### src/rtl/seq_alu_pkg.sv
// Shared types for the sequential ALU: opcodes, controller states and the
// multiply/divide engine mode, plus the iteration-counter sizing helper.
package seq_alu_pkg;

  typedef enum logic [2:0] {
    OP_ADD = 3'd0,
    OP_SUB = 3'd1,
    OP_AND = 3'd2,
    OP_OR  = 3'd3,
    OP_XOR = 3'd4,
    OP_NOT = 3'd5,
    OP_MUL = 3'd6,
    OP_DIV = 3'd7
  } op_e;

  typedef enum logic [1:0] {
    ST_IDLE = 2'd0,
    ST_EXEC = 2'd1,
    ST_DONE = 2'd2
  } state_e;

  typedef enum logic {
    MD_MUL = 1'b0,
    MD_DIV = 1'b1
  } md_mode_e;

  // Counter must hold the value W itself, hence clog2(W+1).
  function automatic int cnt_width(input int w);
    return $clog2(w + 1);
  endfunction

endpackage

### src/rtl/seq_alu_muldiv.sv
// Iterative W-step engine: shift-add multiply or restoring divide.
// done is high during the final step; result is that step's outcome.
module seq_alu_muldiv
  import seq_alu_pkg::*;
#(
  parameter int W = 4
) (
  input  logic           clk,
  input  logic           rst_n,
  input  logic           start,
  input  md_mode_e       mode,
  input  logic [W-1:0]   a,
  input  logic [W-1:0]   b,
  output logic           done,
  output logic [2*W-1:0] result
);

  localparam int CW = cnt_width(W);

  logic          busy_reg;
  md_mode_e      mode_reg;
  logic [W-1:0]  opnd_reg;
  logic [W-1:0]  hi_reg;
  logic [W-1:0]  lo_reg;
  logic [CW-1:0] cnt_reg;

  logic [W-1:0]  hi_next;
  logic [W-1:0]  lo_next;
  logic [W:0]    mul_sum;
  logic [W:0]    div_shift;
  logic          div_ge;

  // MUL: hi/lo form the product shift register, lo starts as the multiplier.
  // DIV: hi is the partial remainder, lo shifts dividend out / quotient in.
  assign mul_sum   = {1'b0, hi_reg} + (lo_reg[0] ? {1'b0, opnd_reg} : '0);
  assign div_shift = {hi_reg, lo_reg[W-1]};
  assign div_ge    = (div_shift >= {1'b0, opnd_reg});

  always_comb begin
    hi_next = hi_reg;
    lo_next = lo_reg;
    if (mode_reg == MD_MUL) begin
      hi_next = mul_sum[W:1];
      lo_next = {mul_sum[0], lo_reg[W-1:1]};
    end else begin
      // The true difference is below the divisor, so W-bit arithmetic is exact.
      hi_next = div_ge ? (div_shift[W-1:0] - opnd_reg) : div_shift[W-1:0];
      lo_next = {lo_reg[W-2:0], div_ge};
    end
  end

  assign done   = busy_reg && (cnt_reg == CW'(1));
  assign result = {hi_next, lo_next};

  always_ff @(posedge clk) begin
    if (!rst_n) begin
      busy_reg <= 1'b0;
      mode_reg <= MD_MUL;
      opnd_reg <= '0;
      hi_reg   <= '0;
      lo_reg   <= '0;
      cnt_reg  <= '0;
    end else if (start && !busy_reg) begin
      busy_reg <= 1'b1;
      mode_reg <= mode;
      opnd_reg <= (mode == MD_MUL) ? a : b;
      hi_reg   <= '0;
      lo_reg   <= (mode == MD_MUL) ? b : a;
      cnt_reg  <= CW'(W);
    end else if (busy_reg) begin
      hi_reg  <= hi_next;
      lo_reg  <= lo_next;
      cnt_reg <= cnt_reg - CW'(1);
      if (cnt_reg == CW'(1)) begin
        busy_reg <= 1'b0;
      end
    end
  end

endmodule

### src/rtl/seq_alu.sv
// Sequential ALU with valid/ready handshakes. Single-cycle ops finish in one
// cycle; MUL and non-trivial DIV run W iterations in seq_alu_muldiv.
module seq_alu
  import seq_alu_pkg::*;
#(
  parameter int W = 4
) (
  input  logic           clk,
  input  logic           rst_n,
  input  logic           in_valid,
  output logic           in_ready,
  input  logic [W-1:0]   a,
  input  logic [W-1:0]   b,
  input  logic [2:0]     op,
  output logic           out_valid,
  input  logic           out_ready,
  output logic [2*W-1:0] result,
  output logic           zero,
  output logic           carry,
  output logic           dz
);

  state_e         state_reg, state_next;
  logic [2*W-1:0] result_reg, result_next;
  logic           zero_reg, zero_next;
  logic           carry_reg, carry_next;
  logic           dz_reg, dz_next;

  op_e            op_cur;
  logic [W:0]     add_sum;
  logic [2*W-1:0] sub_diff;
  logic [W-1:0]   and_w, or_w, xor_w;
  logic [2*W-1:0] quick_result;
  logic           quick_carry;
  logic           quick_dz;
  logic           needs_iter;

  logic           md_start;
  md_mode_e       md_mode;
  logic           md_done;
  logic [2*W-1:0] md_result;

  assign op_cur   = op_e'(op);
  assign add_sum  = {1'b0, a} + {1'b0, b};
  assign sub_diff = {{W{1'b0}}, a} - {{W{1'b0}}, b};

  for (genvar gi = 0; gi < W; gi++) begin : g_logic
    assign and_w[gi] = a[gi] & b[gi];
    assign or_w[gi]  = a[gi] | b[gi];
    assign xor_w[gi] = a[gi] ^ b[gi];
  end

  always_comb begin
    quick_result = '0;
    quick_carry  = 1'b0;
    quick_dz     = 1'b0;
    case (op_cur)
      OP_ADD: begin
        quick_result = {{(W-1){1'b0}}, add_sum};
        quick_carry  = add_sum[W];
      end
      OP_SUB: begin
        quick_result = sub_diff;
        quick_carry  = (a < b);
      end
      OP_AND:  quick_result = {{W{1'b0}}, and_w};
      OP_OR:   quick_result = {{W{1'b0}}, or_w};
      OP_XOR:  quick_result = {{W{1'b0}}, xor_w};
      OP_NOT:  quick_result = {~b, ~a};
      OP_DIV:  quick_dz     = (b == '0);
      default: quick_result = '0;
    endcase
  end

  // Divide-by-zero short-circuits to DONE with a zero result.
  assign needs_iter = (op_cur == OP_MUL) || ((op_cur == OP_DIV) && (b != '0));
  assign md_mode    = (op_cur == OP_DIV) ? MD_DIV : MD_MUL;

  always_comb begin
    state_next  = state_reg;
    result_next = result_reg;
    zero_next   = zero_reg;
    carry_next  = carry_reg;
    dz_next     = dz_reg;
    md_start    = 1'b0;
    case (state_reg)
      ST_IDLE: begin
        if (in_valid) begin
          if (needs_iter) begin
            state_next = ST_EXEC;
            md_start   = 1'b1;
          end else begin
            state_next  = ST_DONE;
            result_next = quick_result;
            zero_next   = (quick_result == '0);
            carry_next  = quick_carry;
            dz_next     = quick_dz;
          end
        end
      end
      ST_EXEC: begin
        if (md_done) begin
          state_next  = ST_DONE;
          result_next = md_result;
          zero_next   = (md_result == '0);
          carry_next  = 1'b0;
          dz_next     = 1'b0;
        end
      end
      ST_DONE: begin
        // Return through IDLE so a new request can never overlap a handshake.
        if (out_ready) begin
          state_next  = ST_IDLE;
          result_next = '0;
          zero_next   = 1'b0;
          carry_next  = 1'b0;
          dz_next     = 1'b0;
        end
      end
      default: begin
        state_next  = ST_IDLE;
        result_next = '0;
        zero_next   = 1'b0;
        carry_next  = 1'b0;
        dz_next     = 1'b0;
      end
    endcase
  end

  always_ff @(posedge clk) begin
    if (!rst_n) begin
      state_reg  <= ST_IDLE;
      result_reg <= '0;
      zero_reg   <= 1'b0;
      carry_reg  <= 1'b0;
      dz_reg     <= 1'b0;
    end else begin
      state_reg  <= state_next;
      result_reg <= result_next;
      zero_reg   <= zero_next;
      carry_reg  <= carry_next;
      dz_reg     <= dz_next;
    end
  end

  seq_alu_muldiv #(
    .W(W)
  ) u_muldiv (
    .clk    (clk),
    .rst_n  (rst_n),
    .start  (md_start),
    .mode   (md_mode),
    .a      (a),
    .b      (b),
    .done   (md_done),
    .result (md_result)
  );

  assign in_ready  = (state_reg == ST_IDLE);
  assign out_valid = (state_reg == ST_DONE);
  assign result    = result_reg;
  assign zero      = zero_reg;
  assign carry     = carry_reg;
  assign dz        = dz_reg;

endmodule

### config.mk
export PLATFORM = asap7
export DESIGN_NAME = seq_alu
export DESIGN_NICKNAME = d
export VERILOG_FILES = /design/src/rtl/seq_alu_pkg.sv /design/src/rtl/seq_alu_muldiv.sv /design/src/rtl/seq_alu.sv
export SDC_FILE = /design/constraint.sdc
export NUM_CORES = 1
export LEC_CHECK = 0
export BUFFER_PORTS_ARGS = -buffer_cell BUFx4_ASAP7_75t_R
export CAP_MARGIN = 30
export CORE_MARGIN = 3
export CORE_UTILIZATION = 60
export CORNER = TC
export DETAILED_ROUTE_END_ITERATION = 7
export GPL_ROUTABILITY_DRIVEN = 1
export HOLD_SLACK_MARGIN = 15.0
export PLACE_DENSITY = 0.85
export SLEW_MARGIN = 20
export SYNTH_ARGS = -nofsm -noshare
export SYNTH_HDL_FRONTEND = slang
export SYNTH_SLANG_ARGS = --single-unit
### constraint.sdc
# times in ps, capacitances in fF
create_clock -name clk -period 890 [get_ports clk]
set_input_delay 89 -clock clk [delete_from_list [all_inputs] [get_ports clk]]
set_output_delay 89 -clock clk [all_outputs]
set_load 2 [all_outputs]
==> results of run 1 <==
-- report_power, final --
part           switching (mW)  internal, mW  total, mW  leakage, nW
combinational          0.0273        0.0275     0.0548         27.5
clock                  0.0157        0.0284     0.0440         1.85
sequential            0.00485        0.0471     0.0520         6.66
total                  0.0478         0.103      0.151         36.0
-- metal layers --
metal  track usage (%)  part of all wire (%)
M2                11.2                    36
M7                   0                     0
M6                   0                     0
M3                9.19                    47
M4                1.53                    14
M5                1.53                   3.0
-- layout by cell type (no fill, tap or decap), types with 2 or more instances in the layout --
master	n
BUFx4	27
AO22x1	6
OAI22x1	6
INVx1	50
OA211x2	19
NOR2x1	13
XNOR2x2	5
OA21x2	9
FAx1	8
XOR2x2	3
AO32x1	5
AO221x1	6
AND2x2	24
AO21x1	29
OR2x2	5
INVx2	5
BUFx2	5
OA222x2	2
AND4x1	5
AOI21x1	7
MAJx2	3
OR3x1	11
BUFx24	2
AND3x1	14
NAND2x1	16
AOI221x1	2
DFFHQNx1	30
OR4x1	3
OAI21x1	6
-- area by class of cell --
cell class | count | area [sq um] | share of cell area (%)
Clock inverter | 1 | 0.0729 | 0.180
Tap cell | 56 | 1.63 | 4.03
Multi-Input combinational cell | 215 | 23.5 | 58.2
Sequential cell | 30 | 8.75 | 21.6
Clock buffer | 7 | 1.24 | 3.06
Timing Repair Buffer | 27 | 2.76 | 6.81
Inverter | 55 | 2.48 | 6.12
-- metrics by stage --
stage / hold slack (ps) / total power [mW] / std cells / util, %
2_1_floorplan: 70.3 / 0.0999 / 321 / -
3_3_place_gp: 67.5 / 0.108 / 383 / 66.6
3_5_place_dp: 68.5 / 0.108 / 383 / 66.6
4_1_cts: 67.5 / 0.151 / 391 / 68.8
5_1_grt: 71.3 / 0.156 / 391 / 68.8
6_report: 67.0 / 0.151 / 391 / 68.8
-- logic make-up (layout without fill, tap and decap cells) --
| family | after synthesis | in the layout | synth area share, % |
|---|---|---|---|
| and+or+nand+nor | 97 | 97 | 24.1 |
| DFF | 30 | 30 | 23.9 |
| xor gates and xnor gates | 8 | 8 | 3.50 |
| adders and majority gates | 11 | 11 | 5.53 |
| buffers and inverters | 76 | 90 | 11.9 |
| AOI/OAI and AO/OA | 99 | 99 | 31.1 |
-- worst paths after layout --
check / start / to / cells after the start
hold reg to reg: carry / carry / 2
hold / removal: carry / carry / 2
setup reg to reg: u_muldiv.opnd_reg[0] / result[7] / 12
setup / recovery: u_muldiv.opnd_reg[0] / result[7] / 12
-- worst max-delay path, cell delays in order (launching register included) --
cell and delay, ps:
DFFHQNx1 71, INVx1 17, AND2x2 24, FAx1 20, INVx1 18, FAx1 31
XNOR2x2 45, OR4x1 38, OA211x2 43, OAI21x1 15, AO21x1 23, AO21x1 16
OA211x2 26
==> results by group, run 1 <==
Global routing
  – Largest net degree at the start of global routing: 31
  – First-pass GRT wire length: approximately 1200 microns
  – Vias in the first global route: roughly 2500
  – Overflow left after global routing: 0
  – Gr usage total: roughly 4.8%

Drt
  – Routed len/inst: around 2.0 microns
  – Antenna-violating nets left: 0
  – Starting DRT DRC Count: a little over 90
  – DRC viols: 0
  – Routed length on M3: approximately 360 microns
  – Vias per inst: roughly 7.3
  – M4 Wirelength: 107 microns
  – Routed M2 length: approximately 280 microns
  – Post-Route WL: between 700 and 800 microns
  – Vias: between 2000 and 3000
  – Drt first pass iters: 4

Die
  – Die width: 13.8 microns
  – Die Height: 13.8 microns
  – Core Area: 58.8 sq um
  – Site Rows: 28
  – Initial core utilization: 62.4%
  – Top Ports: 28
  – Die area: approximately 190 sq um

Clock network
  – Clock Latency Late Sink: around 53 ps
  – Post-CTS Setup Bufs: 0
  – Maximum buffer depth of the clock tree: 2
  – CTS Hold Bufs: 0
  – CTS resizes: 0
  – Clock sink total: 30
  – Cts bufs inserted: 5
  – Clock transition at path regs: roughly 34 ps
  – H-tree depth: 2
  – TritonCTS clock tree: done
  – CTS root buffer: BUFx2

Synth
  – Synth Register Bits: 30
  – Synth warn: 1
  – Most frequent cell after synthesis: INVx1
  – Seq/Total Area, Yosys: a little under a quarter
  – Leading area contributor after synthesis: DFFHQNx1
  – Synth top area cells: DFFHQNx1 24%, AO21x1 6.9%, OA211x2 6.0%
  – Mapped cell area: ~37 sq um
  – Library cells used by synthesis: 38
  – Syn Inst Count: roughly 320
  – Post-synth top area share: a little under a quarter
  – Synth async-reset ratio: 0%
  – Most frequent cells after synthesis: 50 x INVx1, 30 x DFFHQNx1, 29 x AO21x1, 24 x AND2x2, 19 x OA211x2
  – Ys flop type: DFFHQNx1
  – Syn_area_per_cell: 0.114 sq um
  – Mapped Nets: 344

Critical path
  – CP Max Fanout: 4
  – CP endpoint kind: flip-flop
  – Startpoint Class: flip-flop
  – Crit Path Class: reg2reg
  – Reg2reg setup slack: 489 ps
  – Req. time, crit path: about 930 ps
  – Arr. time, crit path: roughly 440 ps

Min path
  – Hold Path Class: reg2reg

STA
  – RSZ-0062 raised after global routing: false
  – Actual slew at the worst max-slew pin: 166 ps
  – Slew Limit Fails: 0
  – Slack of the critical path: slightly below 500 ps
  – Endpoints failing hold: 0
  – Tcrit/Tclk final: a little under half
  – Fin crit period: 401 ps
  – Skew final: 5.93 ps
  – Setup TNS: 0 ps
  – Fmax: ~2.5 GHz
  – Slew HR: between 40% and 50%
  – # setup viols final: 0

Final layout
  – Layout cell share with drive strength beyond 1: approximately 34%
  – Fill cells: 327
  – Max reg flops: 8
  – Antenna diodes: 0
  – Area Overhead vs Synth: 10.4%
  – Post-layout nets: between 300 and 400
  – Finished Cell Area: 40.5 sq um

Pwr
  – Peak supply drop: roughly 840 uV
  – Pwr/cell area: between 3000 and 4000 mW/mm^2
  – Leakage: roughly 36 nW

Run
  – Total of max-cap violations: 0

Placed design
  – DP Area: between 30 and 40 sq um
  – IO buf count: 27
  – GP Congestion: around 0.59
  – HPWL Detailed: around 600 microns
  – Dpl ws: between 400 and 500 ps

Run status
  – Status: complete, no violations
Power figures use the tool's default switching activity.
==> inputs of run 2 (changes only) <==
CORE_UTILIZATION = 54   (was 60)
PLACE_DENSITY = 0.81   (was 0.85)
clock period = 369 ps   (was 890 ps; I/O delays follow)
==> results by group, run 2 (synthesis results as in run 1) <==
Clock network
  – TritonCTS clock tree: done (unchanged)
  – Maximum buffer depth of the clock tree: 2 (unchanged)
  – H-tree depth: 2 (unchanged)
  – Clock transition at path regs: 31 ps (was 34 ps)
  – Cts bufs inserted: 5 (unchanged)
  – CTS root buffer: BUFx2 (unchanged)
  – Clock Latency Late Sink: 51 ps (was 53 ps)
  – Clock sink total: 30 (unchanged)
  – CTS Hold Bufs: 0 (unchanged)

Global routing
  – First-pass GRT wire length: 1250 microns (was 1230 microns)
  – Gr usage total: 4.67% (was 4.84%)
  – Overflow left after global routing: 0 (unchanged)
  – Vias in the first global route: 2652 (was 2506)
  – Largest net degree at the start of global routing: 31 (unchanged)

Drt
  – Routed len/inst: 1.88 microns (was 1.97 microns)
  – Vias: 2879 (was 2844)
  – DRC viols: 0 (unchanged)
  – Post-Route WL: 764 microns (was 771 microns)
  – Antenna-violating nets left: 0 (unchanged)
  – Drt first pass iters: 4 (unchanged)
  – Vias per inst: 7.09 (was 7.27)
  – Starting DRT DRC Count: 119 (was 92)

Placed design
  – DP Area: 40.3 sq um (was 39.2 sq um)
  – IO buf count: 27 (unchanged)
  – HPWL Detailed: 614 microns (was 603 microns)
  – GP Congestion: 0.582 (was 0.588)

Critical path
  – Crit-path cells: INVx1 -> AND2x2 -> FAx1 -> INVx1 -> FAx1 -> XNOR2x2 -> OR4x1 -> OA211x2 -> OAI21x1 -> AO21x1 -> AO21x1 -> OA211x2 (unchanged)
  – Critical path's slowest cell: DFFHQNx1 (unchanged)
  – Req. time, crit path: 408 ps (was 930 ps)
  – Startpoint Class: flip-flop (unchanged)
  – Crit path max-delay family: compound AO/OA/AOI/OAI gates (unchanged)
  – CP Max Fanout: 3 (was 4)
  – CP endpoint kind: flip-flop (unchanged)
  – Worst Path Buf+Inv: 2 (unchanged)
  – Arr. time, crit path: 413 ps (was 441 ps)
  – CP max stage delay: 58 ps (was 71 ps)
  – Crit Path Class: reg2reg (unchanged)

Pwr
  – Sequential share of power: 37.1% (was 34.5%)
  – Switching share of power: 34.0% (was 31.7%)
  – Power, Total: 330 uW (was 151 uW)
  – Cell-internal power: 218 uW (was 103 uW)
  – Comb power frac: 42.8% (was 36.3%)
  – Leakage: 37.3 nW (was 36.0 nW)
  – Peak supply drop: 2000 uV (was 842 uV)
  – Switching Power: 112 uW (was 47.8 uW)
  – Pwr/cell area: 8020 mW/mm^2 (was 3730 mW/mm^2)
  – Clock Power Share: 20.1% (was 29.2%)

Final layout
  – Area Overhead vs Synth: 12.1% (was 10.4%)
  – Post-layout nets: 370 (was 357)
  – Max reg flops: 8 (unchanged)
  – Commonest non-fill, non-tap cells in the layout: 50 x INVx1, 30 x DFFHQNx1, 29 x AO21x1 (unchanged)
  – Antenna diodes: 0 (unchanged)
  – Layout cell share with drive strength beyond 1: 36.8% (was 34.3%)
  – Finished Cell Area: 41.1 sq um (was 40.5 sq um)
  – Commonest non-fill, non-tap cell in the layout: INVx1 (unchanged)

Min path
  – Hold Path Class: in2reg (was reg2reg)

STA
  – Tcrit/Tclk final: 101% (was 45.1%)
  – Skew final: 5.01 ps (was 5.93 ps)
  – Endpoints failing hold: 0 (unchanged)
  – WHS: 29.6 ps (was 67.0 ps)
  – Fmax: 2.67 GHz (was 2.49 GHz)
  – Slack of the critical path: -4.84 ps (was 489 ps)
  – Actual slew at the worst max-slew pin: 106 ps (was 166 ps)
  – RSZ-0062 raised after global routing: true (was false)
  – # setup viols final: 2 (was 0)
  – Slew Limit Fails: 0 (unchanged)
  – Fin crit period: 374 ps (was 401 ps)
  – Slew HR: 66.7% (was 48.0%)
  – Setup TNS: -6.88 ps (was 0 ps)

Die
  – Die Height: 14.2 microns (was 13.8 microns)
  – Site Rows: 29 (was 28)
  – Initial core utilization: 57.1% (was 62.4%)
  – Top Ports: 28 (unchanged)
  – Die area: 203 sq um (was 191 sq um)
  – Core Area: 64.3 sq um (was 58.8 sq um)
  – Die width: 14.2 microns (was 13.8 microns)

Run
  – Total of max-cap violations: 0 (unchanged)

Run status
  – Status: finished with violations (was complete, no violations)
  – Failing checks: negative setup slack
==> run 2: cell types whose count changed in the layout (fill, tap and decap cells not counted), sizes merged <==
cell | before | now
INV | 56 | 55
BUF | 34 | 48
==> run 2: final timing paths <==
| kind | startpoint | end | slack (ps) | cells past startpoint |
|---|---|---|---|---|
| worst max-delay path | u_muldiv.opnd_reg[0] | result[7] | -5 | 12 |
| worst max register to register | u_muldiv.opnd_reg[0] | result[7] | -5 | 12 |
| worst min-delay path | rst_n | u_muldiv.lo_reg[1] | 30 | 2 |
| worst min register to register | carry | carry | 67 | 2 |
==> run 2: repair_timing <==
action	4_1_cts	5_1_grt
setup buffers	1	0
resized for setup	0	0
setup endpoints to repair	2	5
gates cloned	0	0
pin swaps	0	1
==> run 2: worst reg2reg max path, stage delays in order, from the launching register on <==
cell	delay, ps
DFFHQNx1	58
INVx1	13
AND2x2	23
FAx1	20
INVx1	18
FAx1	31
XNOR2x2	44
OR4x1	37
OA211x2	41
OAI21x1	14
AO21x1	22
AO21x1	15
OA211x2	26
==> run 2: metal layers <==
layer	wire [microns]	global-route usage (%)
M7	0	0
M5	27	1.49
M6	0	0
M2	289	10.1
M3	366	9.33
M4	81	1.66
==> run 2: power by group through the flow <==
stage          Sequential, mW  Clock [mW]  Combinational [mW]
3_3_place_gp            0.127           0               0.140
4_1_cts                 0.122      0.0668               0.142
6_report                0.122      0.0663               0.141
3_5_place_dp            0.127           0               0.141
2_1_floorplan           0.123           0               0.117
5_1_grt                 0.123      0.0699               0.149
==> run 2: final cells by class <==
| type | count | area, sq um |
|---|---|---|
| Clock buffer | 8 | 0.758 |
| Fill cell | 389 | 23.2 |
| Inverter | 55 | 2.48 |
| Multi-Input combinational cell | 215 | 23.5 |
| Sequential cell | 30 | 8.75 |
| Tap cell | 58 | 1.69 |
| Timing Repair Buffer | 40 | 3.89 |
==> run 2: through the flow <==
| stage | worst slack (ps) | std cells | util (%) |
|---|---|---|---|
| floorplan | -7.48 | 321 | - |
| global placement | 0.0789 | 397 | 62.7 |
| detailed placement | -3.19 | 397 | 62.7 |
| CTS | -4.41 | 406 | 64.0 |
| global route | -18.1 | 406 | 64.0 |
| finish | -4.84 | 406 | 64.0 |
